### config.mk
export PLATFORM = ihp-sg13g2
export DESIGN_NAME = belt_input_monitor
export DESIGN_NICKNAME = d
export VERILOG_FILES = /design/src/rtl/belt_input_monitor.sv
export SDC_FILE = /design/constraint.sdc
export NUM_CORES = 1
export LEC_CHECK = 0
export BUFFER_PORTS_ARGS = -buffer_cell sg13g2_buf_2
export CORE_MARGIN = 30
export CORE_UTILIZATION = 61
export DETAILED_ROUTE_END_ITERATION = 12
export PLACE_DENSITY = 0.88
export RECOVER_POWER = 100
export SLEW_MARGIN = 20
export SYNTH_ARGS = -nofsm -noshare
export SYNTH_HDL_FRONTEND = slang
export SYNTH_SLANG_ARGS = --single-unit
### constraint.sdc
create_clock -name CLOCK_50 -period 2.16 [get_ports CLOCK_50]
set_input_delay 0.108 -clock CLOCK_50 [delete_from_list [all_inputs] [get_ports CLOCK_50]]
set_output_delay 0.108 -clock CLOCK_50 [all_outputs]
set_load 0.01 [all_outputs]
### src/rtl/belt_input_monitor.sv
// belt_input_monitor: synchronizes and debounces ignition, seat and buckle
// inputs, then runs the grace-period FSM that requests the seatbelt warning
// and counts unbuckle events while the ignition is on.
module belt_input_monitor #(
  parameter int unsigned DEBOUNCE_CYCLES = 1000000,
  parameter int unsigned GRACE_CYCLES    = 250000000
) (
  input  logic       CLOCK_50,
  input  logic       RST,
  input  logic       KEY1,
  input  logic       KEY0,
  input  logic       SW,
  output logic       ign_on,
  output logic       seat_occ,
  output logic       belt_ok,
  output logic       warn_req,
  output logic       warn_start,
  output logic [7:0] unbuckle_count
);

  localparam int unsigned DW = $clog2(DEBOUNCE_CYCLES);
  localparam int unsigned GW = $clog2(GRACE_CYCLES);
  localparam logic [DW-1:0] DB_LAST    = DW'(DEBOUNCE_CYCLES - 1);
  localparam logic [GW-1:0] GRACE_LAST = GW'(GRACE_CYCLES - 1);

  localparam logic [1:0] S_OFF   = 2'd0;
  localparam logic [1:0] S_RUN   = 2'd1;
  localparam logic [1:0] S_GRACE = 2'd2;
  localparam logic [1:0] S_WARN  = 2'd3;

  // Channel index: 0 = ignition, 1 = seat occupied, 2 = belt fastened.
  logic [2:0]    raw;
  logic [2:0]    sync1;
  logic [2:0]    sync2;
  logic [2:0]    deb;
  logic [2:0]    deb_nxt;
  logic [DW-1:0] db_cnt [3];

  logic [1:0]    state;
  logic [1:0]    state_nxt;
  logic [GW-1:0] grace_cnt;
  logic          cond;

  assign raw = {SW, ~KEY0, KEY1};

  assign ign_on   = deb[0];
  assign seat_occ = deb[1];
  assign belt_ok  = deb[2];

  // Two-flop synchronizer per channel, polarity already normalized.
  always_ff @(posedge CLOCK_50) begin
    if (!RST) begin
      sync1 <= '0;
      sync2 <= '0;
    end else begin
      sync1 <= raw;
      sync2 <= sync1;
    end
  end

  // Debounced value each channel takes on the coming edge.
  always_comb begin
    deb_nxt = deb;
    for (int unsigned i = 0; i < 3; i++) begin
      if ((sync2[i] != deb[i]) && (db_cnt[i] == DB_LAST)) begin
        deb_nxt[i] = ~deb[i];
      end
    end
  end

  // Per-channel stability counter; the level is accepted after it runs out.
  always_ff @(posedge CLOCK_50) begin
    if (!RST) begin
      deb <= '0;
      for (int unsigned i = 0; i < 3; i++) begin
        db_cnt[i] <= '0;
      end
    end else begin
      deb <= deb_nxt;
      for (int unsigned i = 0; i < 3; i++) begin
        if ((sync2[i] == deb[i]) || (db_cnt[i] == DB_LAST)) begin
          db_cnt[i] <= '0;
        end else begin
          db_cnt[i] <= db_cnt[i] + 1'b1;
        end
      end
    end
  end

  assign cond = deb[0] & deb[1] & ~deb[2];

  // Next-state logic: ignition off wins, then condition cleared, then expiry.
  always_comb begin
    state_nxt = state;
    case (state)
      S_OFF: begin
        if (deb[0]) state_nxt = cond ? S_GRACE : S_RUN;
      end
      S_RUN: begin
        if (!deb[0])   state_nxt = S_OFF;
        else if (cond) state_nxt = S_GRACE;
      end
      S_GRACE: begin
        if (!deb[0])                      state_nxt = S_OFF;
        else if (!cond)                   state_nxt = S_RUN;
        else if (grace_cnt == GRACE_LAST) state_nxt = S_WARN;
      end
      default: begin
        if (!deb[0])    state_nxt = S_OFF;
        else if (!cond) state_nxt = S_RUN;
      end
    endcase
  end

  // State, grace timer and registered warning outputs decoded from next state.
  always_ff @(posedge CLOCK_50) begin
    if (!RST) begin
      state      <= S_OFF;
      grace_cnt  <= '0;
      warn_req   <= 1'b0;
      warn_start <= 1'b0;
    end else begin
      state      <= state_nxt;
      grace_cnt  <= ((state == S_GRACE) && (state_nxt == S_GRACE)) ?
                    grace_cnt + 1'b1 : '0;
      warn_req   <= (state_nxt == S_WARN);
      warn_start <= (state_nxt == S_WARN) && (state != S_WARN);
    end
  end

  // Count belt releases that leave the ignition on after the same edge.
  always_ff @(posedge CLOCK_50) begin
    if (!RST) begin
      unbuckle_count <= '0;
    end else if (deb[2] && !deb_nxt[2] && deb_nxt[0] &&
                 (unbuckle_count != 8'hFF)) begin
      unbuckle_count <= unbuckle_count + 1'b1;
    end
  end

endmodule

==> results of run 1 <==
[where the power goes]
| part | internal [W] | switching (W) |
|---|---|---|
| combinational | 0.0000107 | 0.0000353 |
| clock | 0.000563 | 0.000448 |
| sequential | 0.00273 | 0.00000258 |
| total | 0.00331 | 0.000486 |
[worst reg2reg max path: stages (launching register included)]
cell      delay, ps
dfrbpq_1        220
and4_1          220
nand3_1         180
nor4_1          360
mux2_1          300
buf_1           130
nand3b_1        140
mux2_1          160
[sequential cells by signal, summed over array words and instances, names as in the netlist]
signal and cells:
state 2, warn_start 1, db_cnt 60, unbuckle_count 8, warn_req 1, sync1 3, deb 3, grace_cnt 28
sync2 3
[worst paths after layout]
check          startpoint                end  slack (ps)  depth (start not counted)
max          db_cnt[0][0]  unbuckle_count[5]         320                          7
min              sync1[2]           sync2[2]         260                          1
max reg2reg  db_cnt[0][0]  unbuckle_count[5]         320                          7
min reg2reg      sync1[2]           sync2[2]         260                          1
[synthesized netlist by cell type, types with 2 or more instances]
cell type and instances:
nor2_2 5, nor2b_1 4, and2_1 16, nand3_1 35, inv_1 16, buf_16 2, mux2_1 3, nor3_1 6
dfrbpq_1 109, buf_8 2, nand3b_1 2, nor4_2 2, and3_1 3, nor3_2 2, xor2_1 53, nor2_1 100
o21ai_1 8, and4_1 13, or4_1 3, buf_4 2, or3_1 6, buf_1 7, nor4_1 5, nand2_1 41
or2_1 5, xnor2_1 30, buf_2 10, a21oi_1 12, nand2b_1 4, nand4_1 15
[cell families (layout without fill, tap and decap cells)]
logic type                Yosys count  after routing  share of synthesized area (%)
DFF                               109            109                           55.3
other                               1            109                         0.0752
xor gates and xnor gates           83             83                           12.5
AOI/OAI and AO/OA                  22             22                           2.16
muxes                               4              4                          0.770
buffers and inverters              39             70                           4.10
and+or+nand+nor                   271            271                           25.1
[final cells by class]
type                       count  area share, %
tie                          109           7.34
clock buffer                  17           3.64
timing repair buffer          34           2.68
inverter                      16          0.808
clock inverter                 3          0.152
multi-input combinational    380           35.8
sequential                   109           49.5
[per-layer routing]
layer,track usage (%),routed length (um)
Metal3,7.52,5040
Metal5,0,0
Metal2,14.4,7410
Metal4,0.0519,419
[through the flow]
| stage | std cells | setup slack [ps] |
|---|---|---|
| 3_3_place_gp | 644 | 604 |
| 3_5_place_dp | 644 | 467 |
| 5_1_grt | 668 | 175 |
| 4_1_cts | 667 | 431 |
| 2_1_floorplan | 637 | 666 |
| 6_report | 668 | 317 |
[repair_timing]
| item | CTS | global route |
|---|---|---|
| hold buffers | 3 | 1 |
| endpoints found under the hold margin | 3 | 1 |
| setup buffers | 0 | 0 |
==> metrics.csv, run 1 <==
stage,metric,value,unit
grt,maximum_number_of_pins_on_one_net_before_global_route_repair,17,
clocking,h_tree_lvls,4,
logic_synthesis,postSynthCellCount,529,
clocking,num_cts_buffers,17,
setup_path,timing.setup.critical_path_class,reg2reg,
timing,tightestPinTransition,445,ps
logic_synthesis,mappedNetlistArea,0.00966,mm2
grt,grt_pass1_vias,3641,
cells_and_area,combined_area_of_the_multi_input_logic_cells,0.00386,mm2
setup_path,crit_path_top_delay_cell,nor4_1,
setup_path,setup_crit_start_kind,register,
die,floorplan.initialDensity,61.8,%
clocking,clk-insertion-delay-late,340,ps
outcome,run_status,"finished, violations left",
grt,grt_pass1_wl,21.4,mm
clocking,cts_tree,built,
setup_path,timing.critical_path.max_delay_family,simple AND/OR/NAND/NOR gates,
placement,dpl-instance-area,0.0104,mm2
logic_synthesis,synth_ff_type,dfrbpq_1,
die,fp.coreArea,0.0156,mm2
cells_and_area,antenna_cells,0,
logic_synthesis,yosys_warnings,1,
timing,post-route-period-util,85.3,%
route,detailroute.via_count,3645,
setup_path,critPathRequiredTime,2380,ps
timing,clock_skew,4.35,ps
cells_and_area,nets,672,
cells_and_area,post_route_cells_drive_above_1_share,3.89,%
cells_and_area,highest_count_cells_in_the_layout_ignoring_fill_and_taps,"109 x dfrbpq_1, 109 x tiehi, 103 x nor2_1, 53 x xor2_1, 42 x nand2_1",
timing,relSlewSlack,82.3,%
grt,initial_antenna_violation_count,0,
die,tap_cells,0,
logic_synthesis,postSynthAreaPerCell,18.3,um2
setup_path,crit_path_end_kind,register,
clocking,cts-root-to-sink-buffers,2,
route,detail_route.wirelength,12.9,mm
die,floorplan_die_area,0.0345,mm2
cells_and_area,syn2layout_area_growth,11.6,%
timing,rsz0062_at_grt,no,
route,drt_pass1_iterations,4,
clocking,cts.reportedPaths.clkPinSlew,40,ps
clocking,cts.sinks,109,
placement,port_buffers,17,
timing,setup_violations,0,
cells_and_area,n_fill_cell,723,
timing,post_route_setup_tns,0,ps
placement,hpwl,10.0,mm
logic_synthesis,ys_top_cells_by_area,"dfrbpq_1 55%, xor2_1 8.0%, nor2_1 7.5%, xnor2_1 4.5%, nand3_1 3.3%",
timing,post-route-min-period,1840,ps
cells_and_area,regArea,0.00534,mm2
route,drc,0,
setup_path,critical_path.max_stage_delay,360,ps
setup_path,crit_path_max_fanout,7,
setup_path,cells_along_the_critical_path,"and4_1, nand3_1, nor4_1, mux2_1, buf_1, nand3b_1, mux2_1",
logic_synthesis,post-synth-top-area-fraction,55.3,%
power,post-layout-total-power,0.00379,W
timing,max_fanout_violation_count,1,
route,dr.first_iter.drc_count,237,
setup_path,worstPathArrival,2060,ps
power,static-leakage-power,347,nW
worst_hold_path,min-delay-path-class,reg2reg,
logic_synthesis,synth_seq_area_share,55.3,%
die,die-width,186,um
cells_and_area,stdcell_area,0.0108,mm2
outcome,violated_checks,fanout limit,
logic_synthesis,post-synth-top-area-cell,dfrbpq_1,
timing,maximum_clock_frequency,543,MHz
timing,holdWs,262,ps
run,drv_cap,0,
setup_path,timing.critical_path.buf_inv,1,
clocking,ctsResizeCount,0,
grt,grt_util_all_layers,5.30,%
setup_path,cell_seen_most_often_among_critical_path_stages,mux2_1,
timing,timing.final.max_slew_violations,0,
grt,globalRoute.totalOverflow,0,
logic_synthesis,synthesis_stage_register_bit_count,109,
cells_and_area,utilization,69.0,%
timing,hold_viol_final,0,
route,detail_route.wl_per_cell,19.3,um
die,die_h,186,um
power,power_density,352,mW/mm2
clocking,root_buffer,buf_4,
die,top_level_ports,18,
die,fp_rows,33,
route,vias_per_cell,5.46,
power,ir_drop,0.00322,V
logic_synthesis,yosys.cell_types.count,38,
route,antenna_left,0,
placement,gp_congestion,0.492,
Power figures use the tool's default switching activity.
==> inputs of run 2 (changes only) <==
CORE_UTILIZATION = 65   (was 61)
PLACE_DENSITY = 0.93   (was 0.88)
clock period = 2.4 ns   (was 2.16 ns; I/O delays follow)
==> run 2 against run 1 <==
Against the previous run: hold slack got worse by 200 ps; highest routed layer unchanged; die area down 4.2%; largest power group unchanged; the flow still finishes with violations (fanout limit); fmax grew 2.7%; count of clock-buffer cells in the layout is the same; sequential share of layout area is 0.12 points higher.
==> metrics.csv, run 2 (synthesized netlist as in run 1, its figures left out) <==
stage,metric,value,unit
outcome,run_status,"finished, violations left",
outcome,violated_checks,fanout limit,
die,fp_rows,32,
cells_and_area,nets,670,
route,dr_wl_metal4,145,um
setup_path,reg2reg_from,db_cnt[0][0],
route,dr.first_iter.drc_count,155,
clocking,cts.reportedPaths.clkPinSlew,40,ps
route,metal2_layer_wirelength_in_the_final_routing,7.74,mm
power,static-leakage-power,295,nW
setup_path,worstSetupStartpoint,db_cnt[0][0],
route,antenna_left,0,
clocking,cts-root-to-sink-buffers,2,
setup_path,crit_path_top_delay_cell,nor4_1,
clocking,cts.sinks,109,
placement,hpwl,9.78,mm
grt,grt_util_all_layers,5.50,%
power,power_density,318,mW/mm2
clocking,clk-insertion-delay-late,340,ps
die,fp.coreArea,0.0147,mm2
setup_path,cell_seen_most_often_among_critical_path_stages,mux2_1,
timing,maximum_clock_frequency,557,MHz
clocking,post-cts-setup-buffer-count,0,
cells_and_area,syn2layout_area_growth,11.3,%
clocking,h_tree_lvls,4,
clocking,ctsResizeCount,0,
setup_path,critical_path.max_stage_delay,340,ps
timing,setup_violations,0,
placement,gp_congestion,0.491,
timing,holdWs,61.3,ps
route,vias_per_cell,5.35,
power,post-layout-total-power,0.00342,W
clocking,num_cts_buffers,17,
clocking,cts_tree,built,
setup_path,worst_r2r_endpoint,unbuckle_count[6],
grt,grt_pass1_vias,3706,
cells_and_area,antenna_cells,0,
setup_path,reg2regPathDepth,7,
run,drv_cap,0,
die,die-width,182,um
die,die_h,182,um
setup_path,timing.setup.critical_path_class,reg2reg,
timing,post-route-worst-setup-slack,605,ps
die,tap_cells,0,
timing,post-route-min-period,1790,ps
die,top_level_ports,18,
setup_path,critPathRequiredTime,2630,ps
timing,hold_viol_final,0,
cells_and_area,final-instance-count-excl-fill,666,
power,ir_drop,0.00416,V
setup_path,reg2reg_slack,610,ps
timing,post-route-period-util,74.8,%
grt,initial_antenna_violation_count,0,
route,drt_pass1_iterations,4,
cells_and_area,top_register,db_cnt,
cells_and_area,highest_count_cells_in_the_layout_ignoring_fill_and_taps,"109 x dfrbpq_1, 109 x tiehi, 103 x nor2_1, 53 x xor2_1, 42 x nand2_1",
setup_path,worstPathArrival,2020,ps
worst_hold_path,min-delay-path-class,in2reg,
route,detail_route.wirelength,12.8,mm
setup_path,crit_path_max_fanout,7,
setup_path,timing.critical_path.buf_inv,1,
grt,grt_pass1_wl,22.1,mm
clocking,cts_hold_repair.buffers,3,
timing,rsz0062_at_grt,no,
setup_path,worst_setup_path_endpoint,unbuckle_count[6],
placement,detailedPlace.worstSlack,737,ps
cells_and_area,largest_register_ffs,60,
timing,max_fanout_violation_count,1,
setup_path,crit_path_end_kind,register,
timing,relSlewSlack,80.9,%
setup_path,setup_crit_start_kind,register,
placement,placed_cells,643,
clocking,root_buffer,buf_4,
route,drc,0,
route,detailroute.via_count,3562,
timing,timing.final.max_slew_violations,0,
route,dr_wl_metal3,4.90,mm
route,detail_route.wl_per_cell,19.2,um
die,floorplan.initialDensity,65.7,%
setup_path,crit_cells,7,
setup_path,timing.critical_path.max_delay_family,simple AND/OR/NAND/NOR gates,
placement,port_buffers,17,
cells_and_area,biggestRegsByFlops,"db_cnt (60), grace_cnt (28), unbuckle_count (8)",
setup_path,cells_along_the_critical_path,"and4_1, nand3_1, nor4_1, mux2_1, buf_1, nor2_1, mux2_1",
timing,post_route_setup_tns,0,ps
cells_and_area,post_route_cells_drive_above_1_share,3.90,%
timing,clock_skew,5.68,ps
grt,globalRoute.totalOverflow,0,
die,floorplan_die_area,0.0331,mm2
grt,maximum_number_of_pins_on_one_net_before_global_route_repair,17,
timing,tightestPinTransition,478,ps
==> run 2: changes by cell type in the layout (fill, tap and decap cells not counted), sizes merged <==
cell         change
buf              -1
dlygate4sd3      -1
==> run 2: power breakdown <==
part	switching, W	internal (W)
registers	0.00000244	0.00246
clock network	0.000408	0.000507
logic	0.0000318	0.00000876
total	0.000442	0.00298
==> run 2: how the worst min path moves through the flow <==
stage | to | start | cells past startpoint
floorplan | sync1[1] | KEY0 | 1
global placement | sync1[1] | KEY0 | 2
detailed placement | sync1[1] | KEY0 | 2
CTS | db_cnt[2][5] | RST | 3
global route | db_cnt[1][4] | RST | 3
finish | db_cnt[2][5] | RST | 3
==> run 2: layout make-up <==
type,count,area [um2]
tie cells,109,791
repair buffers,32,265
flip-flops and latches,109,5340
clock inverters,3,16.3
multi-input cells,380,3860
inverters,16,87.1
clock buffers,17,392
fillers,627,3940
==> run 2: routing by layer <==
layer   share of wire, %  track usage, %  vias up
Metal5                 0               0        -
Metal3                38            7.87       37
Metal2                61            14.9     1527
Metal4               1.1               0        0
Metal1                 -               -     1998
==> run 2: tightest hold or removal path: stages <==
cell	delay (ps)
buf_1	120
o21ai_1	80
nor2_1	40
==> run 2: metrics by stage <==
step | util, % | area, um2
global placement | 70.6 | 10400
detailed placement | 70.6 | 10400
CTS | 73.7 | 10800
floorplan | - | 10400
global route | 73.2 | 10800
finish | 73.2 | 10800
